## src/rtl/regfile_wb_arbiter.sv

```systemverilog
// regfile_wb_arbiter
// Shares the single register-file write port between the ALU writeback path
// and the load (memory) writeback path. Each source owns a one-entry holding
// buffer behind a valid/ready handshake; a round-robin arbiter picks one full
// buffer per cycle and drives a registered write port into the register file.
// It also flags read-after-write hazards for two read addresses and counts
// cycles in which both buffers were full.
//
// Ports:
//   clk, rst_n                       clock, asynchronous active-low reset
//   alu_valid/alu_ready/addr/data    ALU writeback request channel
//   mem_valid/mem_ready/addr/data    load writeback request channel
//   rf_write_enable/addr, rf_data    registered register-file write port
//   rd_addr_a/b, hazard_a/b          read-after-write hazard query
//   conflict_count                   saturating count of both-full cycles
module regfile_wb_arbiter #(
  parameter int CNT_W = 16
) (
  input  logic             clk,
  input  logic             rst_n,
  input  logic             alu_valid,
  output logic             alu_ready,
  input  logic [4:0]       alu_addr,
  input  logic [31:0]      alu_data,
  input  logic             mem_valid,
  output logic             mem_ready,
  input  logic [4:0]       mem_addr,
  input  logic [31:0]      mem_data,
  output logic             rf_write_enable,
  output logic [4:0]       rf_write_addr,
  output logic [31:0]      rf_data,
  input  logic [4:0]       rd_addr_a,
  input  logic [4:0]       rd_addr_b,
  output logic             hazard_a,
  output logic             hazard_b,
  output logic [CNT_W-1:0] conflict_count
);

  typedef enum logic {
    SRC_ALU = 1'b0,
    SRC_MEM = 1'b1
  } src_e;

  logic             alu_full_q, alu_full_d;
  logic [4:0]       alu_addr_q, alu_addr_d;
  logic [31:0]      alu_data_q, alu_data_d;
  logic             mem_full_q, mem_full_d;
  logic [4:0]       mem_addr_q, mem_addr_d;
  logic [31:0]      mem_data_q, mem_data_d;
  src_e             last_grant_q, last_grant_d;
  logic             we_q, we_d;
  logic [4:0]       waddr_q, waddr_d;
  logic [31:0]      wdata_q, wdata_d;
  logic [CNT_W-1:0] cnt_q, cnt_d;

  logic alu_grant_s, mem_grant_s;
  logic alu_hs_s, mem_hs_s;
  logic both_full_s;

  // A read address hits if any write not yet visible in the register file
  // targets it; x0 never hazards since it is never written.
  function automatic logic raw_hit(
    input logic [4:0] rd,
    input logic       a_full, input logic [4:0] a_addr,
    input logic       m_full, input logic [4:0] m_addr,
    input logic       w_en,   input logic [4:0] w_addr
  );
    logic hit;
    hit = (a_full && (a_addr == rd)) ||
          (m_full && (m_addr == rd)) ||
          (w_en   && (w_addr == rd));
    return (rd != 5'd0) && hit;
  endfunction

  assign both_full_s = alu_full_q && mem_full_q;

  // Round-robin grant from buffer state only; on a conflict the source that
  // did not win last time is served.
  always_comb begin
    alu_grant_s = 1'b0;
    mem_grant_s = 1'b0;
    if (both_full_s) begin
      if (last_grant_q == SRC_MEM) begin
        alu_grant_s = 1'b1;
      end else begin
        mem_grant_s = 1'b1;
      end
    end else if (alu_full_q) begin
      alu_grant_s = 1'b1;
    end else if (mem_full_q) begin
      mem_grant_s = 1'b1;
    end else begin
      alu_grant_s = 1'b0;
      mem_grant_s = 1'b0;
    end
  end

  // A buffer being drained this cycle can accept a new entry on the same edge.
  assign alu_ready = !alu_full_q || alu_grant_s;
  assign mem_ready = !mem_full_q || mem_grant_s;
  assign alu_hs_s  = alu_valid && alu_ready;
  assign mem_hs_s  = mem_valid && mem_ready;

  // Next state: buffers (load beats clear, x0 writes dropped), pointer,
  // output register and saturating conflict counter.
  always_comb begin
    alu_full_d   = alu_full_q;
    alu_addr_d   = alu_addr_q;
    alu_data_d   = alu_data_q;
    mem_full_d   = mem_full_q;
    mem_addr_d   = mem_addr_q;
    mem_data_d   = mem_data_q;
    last_grant_d = last_grant_q;
    we_d         = alu_grant_s || mem_grant_s;
    waddr_d      = waddr_q;
    wdata_d      = wdata_q;
    cnt_d        = cnt_q;

    if (alu_hs_s) begin
      alu_full_d = (alu_addr != 5'd0);
      alu_addr_d = alu_addr;
      alu_data_d = alu_data;
    end else if (alu_grant_s) begin
      alu_full_d = 1'b0;
    end else begin
      alu_full_d = alu_full_q;
    end

    if (mem_hs_s) begin
      mem_full_d = (mem_addr != 5'd0);
      mem_addr_d = mem_addr;
      mem_data_d = mem_data;
    end else if (mem_grant_s) begin
      mem_full_d = 1'b0;
    end else begin
      mem_full_d = mem_full_q;
    end

    // The pointer only moves when it actually decided something.
    if (both_full_s) begin
      last_grant_d = alu_grant_s ? SRC_ALU : SRC_MEM;
      if (cnt_q != {CNT_W{1'b1}}) begin
        cnt_d = cnt_q + CNT_W'(1);
      end else begin
        cnt_d = cnt_q;
      end
    end else begin
      last_grant_d = last_grant_q;
    end

    if (alu_grant_s) begin
      waddr_d = alu_addr_q;
      wdata_d = alu_data_q;
    end else if (mem_grant_s) begin
      waddr_d = mem_addr_q;
      wdata_d = mem_data_q;
    end else begin
      waddr_d = waddr_q;
      wdata_d = wdata_q;
    end
  end

  // State registers; reset empties buffers and points at MEM so the ALU wins
  // the first conflict.
  always_ff @(posedge clk or negedge rst_n) begin
    if (!rst_n) begin
      alu_full_q   <= 1'b0;
      alu_addr_q   <= 5'd0;
      alu_data_q   <= 32'd0;
      mem_full_q   <= 1'b0;
      mem_addr_q   <= 5'd0;
      mem_data_q   <= 32'd0;
      last_grant_q <= SRC_MEM;
      we_q         <= 1'b0;
      waddr_q      <= 5'd0;
      wdata_q      <= 32'd0;
      cnt_q        <= {CNT_W{1'b0}};
    end else begin
      alu_full_q   <= alu_full_d;
      alu_addr_q   <= alu_addr_d;
      alu_data_q   <= alu_data_d;
      mem_full_q   <= mem_full_d;
      mem_addr_q   <= mem_addr_d;
      mem_data_q   <= mem_data_d;
      last_grant_q <= last_grant_d;
      we_q         <= we_d;
      waddr_q      <= waddr_d;
      wdata_q      <= wdata_d;
      cnt_q        <= cnt_d;
    end
  end

  assign rf_write_enable = we_q;
  assign rf_write_addr   = waddr_q;
  assign rf_data         = wdata_q;
  assign conflict_count  = cnt_q;

  // The rf_write term covers the cycle where the register file still returns
  // the old value for a read issued alongside the write.
  assign hazard_a = raw_hit(rd_addr_a, alu_full_q, alu_addr_q,
                            mem_full_q, mem_addr_q, we_q, waddr_q);
  assign hazard_b = raw_hit(rd_addr_b, alu_full_q, alu_addr_q,
                            mem_full_q, mem_addr_q, we_q, waddr_q);

endmodule

```

## config.mk

```make
export PLATFORM = asap7
export DESIGN_NAME = regfile_wb_arbiter
export DESIGN_NICKNAME = d
export VERILOG_FILES = /design/src/rtl/regfile_wb_arbiter.sv
export SDC_FILE = /design/constraint.sdc
export NUM_CORES = 1
export LEC_CHECK = 0
export BUFFER_PORTS_ARGS = -buffer_cell BUFx2_ASAP7_75t_R
export CORE_MARGIN = 1
export CORE_UTILIZATION = 40
export CORNER = BC
export CTS_CLUSTER_SIZE = 10
export DETAILED_ROUTE_END_ITERATION = 6
export PLACE_DENSITY = 0.59
export SETUP_SLACK_MARGIN = 2.0
export SKIP_CTS_REPAIR_TIMING = 1
export SYNTH_ARGS = -nofsm -noshare
export SYNTH_HDL_FRONTEND = slang
export SYNTH_SLANG_ARGS = --single-unit
```

## constraint.sdc

```tcl
# times in ps, capacitances in fF
create_clock -name clk -period 293 [get_ports clk]
set_clock_uncertainty 20 [all_clocks]
set_input_delay 29.3 -clock clk [delete_from_list [all_inputs] [get_ports clk]]
set_output_delay 29.3 -clock clk [all_outputs]
set_load 3 [all_outputs]
```

==> flow_summary.json, run 1 <==
{
  "status": "finished with violations",
  "violations": "hold timing",
  "cp_top_family": "flip-flops",
  "required_ps": 244,
  "clock_path_buffers": 2,
  "setup_viol": 0,
  "postRouteAntennaNets": 0,
  "syn_area_um2": 94.4,
  "finalPower_w": 0.00310,
  "pwr-share-clk": 0.232,
  "dpl_worst_slack_ps": 49.3,
  "grt_max_degree": 55,
  "vias": 7429,
  "post_drt_wl_per_cell_um": 1.85,
  "io_pins": 146,
  "drc_errors": 0,
  "power.density_nw_per_um2": 23500,
  "track_usage": 0.0862,
  "cts-buffers-inserted": 17,
  "yosysTopAreaCellShare": 0.526,
  "drive_above_1_share": 0.453,
  "worst_setup_path_end_kind": "output port",
  "arrival_ps": 235,
  "fin_ws_ps": 8.75,
  "cts_root_buf": "BUFx4",
  "area_growth_pct": 40.1,
  "hold_violations": 76,
  "critPathKind": "flop to output port",
  "clk_pin_slew_ps": 12,
  "yosys-top-cells-area": "DFFASRHQNx1, NOR2x1, AO21x1",
  "routabilityCongestion": 0.556,
  "mostFrequentLayoutCells": "BUFx2, DFFASRHQNx1, TIEHIx1",
  "insertedDiodeCount": 0,
  "regToRegSetupSlack_ps": 36,
  "first_global_vias": 6368,
  "instances_no_fill": 1188,
  "dieArea_um2": 301,
  "place_inst": 957,
  "via_per_inst": 6.25,
  "hpwl_mm": 1.49,
  "fp.coreArea_um2": 231,
  "rsz0062_at_grt": "no",
  "max_slew_margin": 0.539,
  "crit_chain": "XOR2x2 -> AND4x1 -> OA211x2 -> AO21x1 -> OA21x2 -> BUFx2",
  "htree_levels": 4,
  "synth.ff_latch_count": 131,
  "cp-start-kind": "flop",
  "p_int_w": 0.00200,
  "fmax_mhz": 3520,
  "peakVddDrop_uv": 6730,
  "grt_overflow_total": 0,
  "drt-initial-drc-count": 224,
  "hold_ws_ps": -37.4,
  "cts.sinks": 131,
  "cts_tree": "done",
  "min_period_over_period": 0.970,
  "p_sw_frac": 0.355,
  "grt_pass1_wl_mm": 3.30,
  "power_leakage_nw": 61.7,
  "crit_path_max_incr_delay_ps": 58,
  "firstDrtPassIters": 4,
  "seq_power_share": 0.366,
  "start_util": 0.408,
  "worst_pin_slew_ps": 148,
  "period_needed_ps": 284,
  "die_w_um": 17.4,
  "seq_area_frac_synth": 0.526,
  "yosysTopAreaCell": "DFFASRHQNx1",
  "power_frac_comb": 0.402,
  "yosys_warnings": 1,
  "clk_latency_ps": 63,
  "layout_commonest_cell": "BUFx2",
  "rows": 56,
  "crit_slowest_cell": "DFFASRHQNx1",
  "synthDistinctLibCells": 30,
  "maxCapViolCount": 0,
  "fill_cells": 1287,
  "tns_ps": 0,
  "crit_buf_inv": 1,
  "regArea_um2": 49.7,
  "hp-class": "input pin to flop",
  "p_switching_w": 0.00110,
  "finalWirelength_mm": 2.20,
  "final_nets": 1152,
  "synth_cells": 593,
  "drv_slew": 0,
  "die_h_um": 17.4,
  "synth.avg_cell_area_um2": 0.159,
  "path_max_fanout": 5,
  "io_buffers": 145,
  "multiInputGateArea_um2": 38.8
}
==> cell families (layout without fill, tap and decap cells) <==
group                  Yosys count  after routing  synth area share
other                            1            131          0.000463
XOR/XNOR                        36             36            0.0613
AO/OA/AOI/OAI                  172            172             0.199
AND/OR/NAND/NOR                155            155             0.150
buffers and inverters           98            451            0.0630
flip-flops                     131            131             0.526
==> cell type report <==
| class | instances | area share |
|---|---|---|
| Tie cell | 131 | 0.0433 |
| Clock buffer | 21 | 0.0321 |
| Sequential cell | 131 | 0.376 |
| Multi-Input combinational cell | 363 | 0.293 |
| Clock inverter | 10 | 0.00662 |
| Timing Repair Buffer | 361 | 0.205 |
| Tap cell | 112 | 0.0247 |
| Inverter | 59 | 0.0195 |
==> layer usage <==
metal | wire length (µm) | part of all wire | GRT usage
M4 | 199 | 0.090 | 0.0305
M5 | 90 | 0.041 | 0.0307
M2 | 844 | 0.38 | 0.203
M6 | 0 | 0 | 0
M3 | 1070 | 0.49 | 0.162
M7 | 0 | 0 | 0
==> final timing paths <==
| kind | from | endpoint | depth (start not counted) |
|---|---|---|---|
| worst max register to register | mem_full_q | alu_data_q[16] | 8 |
| max in group asynchronous | rst_n | last_grant_q | 5 |
| worst min register to register | rf_data[10] | rf_data[10] | 1 |
| worst max-delay path | alu_addr_q[3] | hazard_a | 6 |
| worst min-delay path | alu_data[14] | alu_data_q[14] | 2 |
| min in group asynchronous | rst_n | alu_data_q[2] | 5 |
==> power by group through the flow <==
stage                     clock network (W)  logic (W)  registers [W]
final                              0.000720    0.00125        0.00113
after global routing               0.000750    0.00131        0.00115
after CTS                          0.000730    0.00112        0.00113
after detailed placement                  0    0.00112        0.00115
after global placement                    0    0.00111        0.00114
after floorplan                           0   0.000885        0.00111
==> Yosys cell counts <==
cell type	n
OA211x2	2
OR4x1	7
AO221x1	37
OR4x2	2
AO21x1	77
TIEHIx1	1
OR5x1	5
DFFASRHQNx1	131
AND3x1	1
OR3x1	3
BUFx2	27
INVx1	59
XNOR2x2	9
AOI21x1	6
NOR2x1	79
NOR3x1	2
OR3x2	3
AND4x1	6
BUFx3	5
AO32x1	1
OR2x2	2
OAI21x1	40
NAND2x1	3
BUFx6f	5
XOR2x2	26
XNOR2x1	1
BUFx4f	2
AND2x2	42
AO22x1	1
OA21x2	8
==> per-stage QoR <==
stage	util	cell area [µm²]
floorplan	-	100
global route	0.572	132
global placement	0.486	112
detailed placement	0.486	112
finish	0.572	132
CTS	0.509	118
==> registers in the layout, indices dropped and copies added (netlist names) <==
name	count
alu_addr_q	5
alu_data_q	32
alu_full_q	1
conflict_count	16
last_grant_q	1
mem_addr_q	5
mem_data_q	32
mem_full_q	1
rf_data	32
rf_write_addr	5
rf_write_enable	1
No activity file was read; power rests on OpenSTA's default activity.
==> run 2, diff against run 1 <==
==> constraint.sdc (replaced) <==
# times in ps, capacitances in fF
create_clock -name clk -period 293 [get_ports clk]
set_clock_uncertainty 20 [all_clocks]
set_input_delay 14.65 -clock clk [delete_from_list [all_inputs] [get_ports clk]]
set_output_delay 14.65 -clock clk [all_outputs]
set_load 3 [all_outputs]
==> run 2 against run 1 <==
Net effect: the flow still finishes with violations (hold timing); register-to-register slack better by 4 ps; largest power group unchanged; worst hold slack got worse by 15 ps; core utilization is 0.20 points lower; critical path type unchanged; setup slack better by 7.2 ps; power down 0.46%; combinational power about the same; critical endpoint unchanged.
==> flow_summary.json, run 2 (synthesis gave the netlist of run 1 again) <==
{
  "hp-class": "input pin to flop",
  "hpwl_mm": 1.47,
  "required_ps": 258,
  "violations": "hold timing",
  "die_w_um": 17.4,
  "grt_max_degree": 64,
  "worst_pin_slew_ps": 142,
  "clock_path_buffers": 2,
  "dieArea_um2": 301,
  "fp.coreArea_um2": 231,
  "die_h_um": 17.4,
  "setup_viol": 0,
  "grt_pass1_wl_mm": 3.23,
  "path_max_fanout": 19,
  "drt-initial-drc-count": 240,
  "rows": 56,
  "maxCapViolCount": 0,
  "wl_m3_mm": 1.09,
  "peakVddDrop_uv": 7500,
  "hold_ws_ps": -52.6,
  "first_global_vias": 6404,
  "arrival_ps": 242,
  "fmax_mhz": 3610,
  "layout_commonest_cell": "BUFx2",
  "cts_tree": "done",
  "max_slew_margin": 0.555,
  "worst_setup_path_end_kind": "output port",
  "finalCoreUtilization": 0.570,
  "critPathKind": "flop to output port",
  "dpl_worst_slack_ps": 55.2,
  "insertedDiodeCount": 0,
  "period_needed_ps": 277,
  "status": "finished with violations",
  "tns_ps": 0,
  "hold_violations": 81,
  "dr_wl_m4_um": 219,
  "track_usage": 0.0842,
  "postRouteAntennaNets": 0,
  "start_util": 0.408,
  "finalPower_w": 0.00309,
  "area_growth_pct": 39.6,
  "io_buffers": 145,
  "clk_latency_ps": 62,
  "fin_ws_ps": 15.9,
  "final_nets": 1149,
  "power_leakage_nw": 61.3,
  "cts-buffers-inserted": 17,
  "fill_cells": 1275,
  "power.density_nw_per_um2": 23400,
  "cts_root_buf": "BUFx4",
  "rsz0062_at_grt": "no",
  "crit_slowest_cell": "DFFASRHQNx1",
  "routabilityCongestion": 0.557,
  "cts.sinks": 131,
  "grt_overflow_total": 0,
  "vias": 7476,
  "via_per_inst": 6.32,
  "cp-start-kind": "flop",
  "crit_chain": "BUFx3 -> AOI21x1 -> OA211x2 -> AO21x1 -> OA21x2 -> BUFx2",
  "drc_errors": 0,
  "clk_pin_slew_ps": 10,
  "firstDrtPassIters": 4,
  "drive_above_1_share": 0.450,
  "htree_levels": 4,
  "finalWirelength_mm": 2.22,
  "io_pins": 146,
  "mostFrequentLayoutCells": "BUFx2, DFFASRHQNx1, TIEHIx1",
  "post_drt_wl_per_cell_um": 1.88,
  "wl_m2_um": 820,
  "min_period_over_period": 0.946,
  "crit_path_max_incr_delay_ps": 56,
  "drv_slew": 0
}
## run 2: critical path, delay by kind of cell (launching register included)
kind | cells | cell delay [ps]
compound gates | 4 | 71
flops | 1 | 56
buf+inv | 2 | 51
## run 2: path summary, 6_finish.rpt
path                       depth (start not counted)  slack (ps)             end          from
hold reg to reg                                    1          18     rf_data[20]   rf_data[20]
max in group asynchronous                          5         185    last_grant_q         rst_n
setup / recovery                                   6          16        hazard_a    alu_full_q
setup reg to reg                                   7          41  mem_data_q[10]    mem_full_q
min in group asynchronous                          5          -5  alu_data_q[27]         rst_n
hold / removal                                     2         -53  alu_data_q[31]  alu_data[31]
## run 2: routing by layer
| metal | share of wire | vias to the layer above | global-route usage |
|---|---|---|---|
| M5 | 0.038 | 0 | 0.0318 |
| M1 | - | 2795 | - |
| M4 | 0.099 | 103 | 0.0306 |
| M3 | 0.49 | 477 | 0.160 |
| M2 | 0.37 | 4101 | 0.194 |
| M7 | 0 | - | 0 |
| M6 | 0 | 0 | 0 |
## run 2: cell type report
class | count | area [µm²] | share of cell area
clock buffers | 25 | 4.74 | 0.0360
multi-input cells | 363 | 38.8 | 0.294
well taps | 112 | 3.27 | 0.0248
clock inverters | 3 | 0.219 | 0.00166
flip-flops and latches | 131 | 49.7 | 0.377
tie cells | 131 | 5.73 | 0.0435
repair buffers | 358 | 26.7 | 0.203
inverters | 59 | 2.58 | 0.0196
## run 2: stage by stage
stage	instance area (µm²)	cells
2_1_floorplan	100	723
3_3_place_gp	112	956
5_1_grt	132	1182
6_report	132	1182
4_1_cts	117	984
3_5_place_dp	112	956
## run 2: power breakdown
group / leakage (nW) / switching (W) / total (W) / internal, W
clock network: 4.58 / 0.000259 / 0.000708 / 0.000450
registers: 15.1 / 0.000213 / 0.00113 / 0.000918
logic: 41.7 / 0.000593 / 0.00125 / 0.000655
==> run 3, diff against run 2 <==
- RECOVER_POWER: not set -> 25
==> run 3 against run 2 <==
Net effect: the run still ends with hold timing unresolved; combinational power hardly changed; core utilization about the same; wire length did not move; count of clock-buffer cells in the layout did not move; power barely moved; clock power is essentially flat; sequential cell count unchanged; setup slack lost 0.29 ps; global-route usage unchanged; sequential share of layout area is essentially flat; largest power group unchanged.
==> flow_summary.json, run 3 (synthesis gave the netlist of run 1 again) <==
{
  "worst_pin_slew_ps": 208,
  "multiInputGateArea_um2": 38.8,
  "vias": 7461,
  "rr_endpoint": "mem_data_q[10]",
  "status": "finished with violations",
  "arrival_ps": 243,
  "post_drt_wl_per_cell_um": 1.88,
  "hold_violations": 79,
  "clk_pin_slew_ps": 10,
  "peakVddDrop_uv": 7500,
  "worst_setup_path_end_kind": "output port",
  "worstReg2RegStart": "mem_full_q",
  "rsz0062_at_grt": "no",
  "regArea_um2": 49.7,
  "cts.sinks": 131,
  "placed_cell_area_um2": 112,
  "io_buffers": 145,
  "period_needed_ps": 277,
  "grt_max_degree": 64,
  "cts_tree": "done",
  "critPathKind": "flop to output port",
  "hpwl_mm": 1.47,
  "path_max_fanout": 19,
  "start_util": 0.408,
  "cp-start-kind": "flop",
  "grt_pass1_wl_mm": 3.23,
  "clk_latency_ps": 62,
  "tns_ps": 0,
  "area_growth_pct": 39.5,
  "htree_levels": 4,
  "die_h_um": 17.4,
  "mostFrequentLayoutCells": "BUFx2, DFFASRHQNx1, TIEHIx1",
  "track_usage": 0.0842,
  "seq_power_share": 0.367,
  "grt_overflow_total": 0,
  "critPathLaunch": "alu_full_q",
  "hold_path_end": "alu_data_q[31]",
  "hp-class": "input pin to flop",
  "maxCapViolCount": 0,
  "power.density_nw_per_um2": 23500,
  "cts-buffers-inserted": 17,
  "power_frac_comb": 0.404,
  "fp.coreArea_um2": 231,
  "violations": "hold timing",
  "fill_cells": 1274,
  "power_leakage_nw": 61.2,
  "holdCritStartpoint": "alu_data[31]",
  "insertedDiodeCount": 0,
  "die_w_um": 17.4,
  "hold_depth": 2,
  "postRouteAntennaNets": 0,
  "first_global_vias": 6404,
  "io_pins": 146,
  "final_nets": 1149,
  "pwr-share-clk": 0.230,
  "rows": 56,
  "clock_path_buffers": 2,
  "r2r_cells": 7,
  "drc_errors": 0,
  "via_per_inst": 6.31,
  "drt-initial-drc-count": 213,
  "max_slew_margin": 0.350,
  "fin_area_um2": 132,
  "hold_ws_ps": -52.3,
  "routabilityCongestion": 0.557,
  "cts_root_buf": "BUFx4",
  "drv_slew": 0,
  "p_switching_w": 0.00106,
  "p_sw_frac": 0.345,
  "finalWirelength_mm": 2.22,
  "setup_viol": 0,
  "required_ps": 258,
  "min_period_over_period": 0.947,
  "layout_commonest_cell": "BUFx2",
  "dieArea_um2": 301,
  "regToRegSetupSlack_ps": 38,
  "drive_above_1_share": 0.450,
  "fmax_mhz": 3610,
  "p_int_w": 0.00202,
  "firstDrtPassIters": 4
}
==> run 3: cell types whose count changed in the layout (fill, tap and decap cells not counted) <==
cell and change:
BUFx6f -1, BUFx3 -2, BUFx2 +3
==> run 3: metal layers <==
layer / track usage / wire length [µm] / part of all wire / up-vias
M1: - / - / - / 2796
M2: 0.194 / 808 / 0.36 / 4055
M3: 0.160 / 1100 / 0.49 / 503
M4: 0.0306 / 226 / 0.10 / 107
M5: 0.0318 / 86 / 0.039 / 0
M6: 0 / 0 / 0 / 0
M7: 0 / 0 / 0 / -
==> run 3: cell type report <==
| class | instances | area share |
|---|---|---|
| Sequential cell | 131 | 0.377 |
| Multi-Input combinational cell | 363 | 0.295 |
| Timing Repair Buffer | 358 | 0.202 |
| Tie cell | 131 | 0.0435 |
| Clock buffer | 25 | 0.0360 |
| Tap cell | 112 | 0.0248 |
| Inverter | 59 | 0.0196 |
| Clock inverter | 3 | 0.00166 |
==> run 3: worst max path at each step <==
| stage | cells past startpoint | endpoint | slack (ps) |
|---|---|---|---|
| global placement | 6 | conflict_count[13] | 58 |
| CTS | 6 | hazard_a | 15 |
| floorplan | 7 | conflict_count[13] | 80 |
| detailed placement | 6 | conflict_count[13] | 55 |
| global route | 6 | hazard_a | 7 |
| finish | 6 | hazard_a | 16 |
==> run 3: metrics by stage <==
step | total power [W] | hold slack, ps | worst slack, ps | cells | util
global route | 0.00319 | -53.7 | 6.81 | 1182 | 0.570
finish | 0.00309 | -52.3 | 15.6 | 1182 | 0.570
global placement | 0.00225 | 7.33 | 58.0 | 956 | 0.486
floorplan | 0.00199 | -31.1 | 80.3 | 723 | -
CTS | 0.00297 | -58.3 | 14.7 | 984 | 0.508
detailed placement | 0.00226 | 7.41 | 55.2 | 956 | 0.486
==> run 3: power groups by stage <==
stage                     clock, W  sequential (W)  combinational, W
after floorplan                  0         0.00111          0.000885
after global placement           0         0.00114           0.00111
after detailed placement         0         0.00114           0.00112
after CTS                 0.000716         0.00113           0.00112
after global routing      0.000737         0.00115           0.00131
final                     0.000708         0.00113           0.00125
==> run 3: worst max-delay path: stages (launching register included) <==
cell and delay (ps):
DFFASRHQNx1 56, BUFx3 34, AOI21x1 10, OA211x2 28
AO21x1 16, OA21x2 16, BUFx2 16
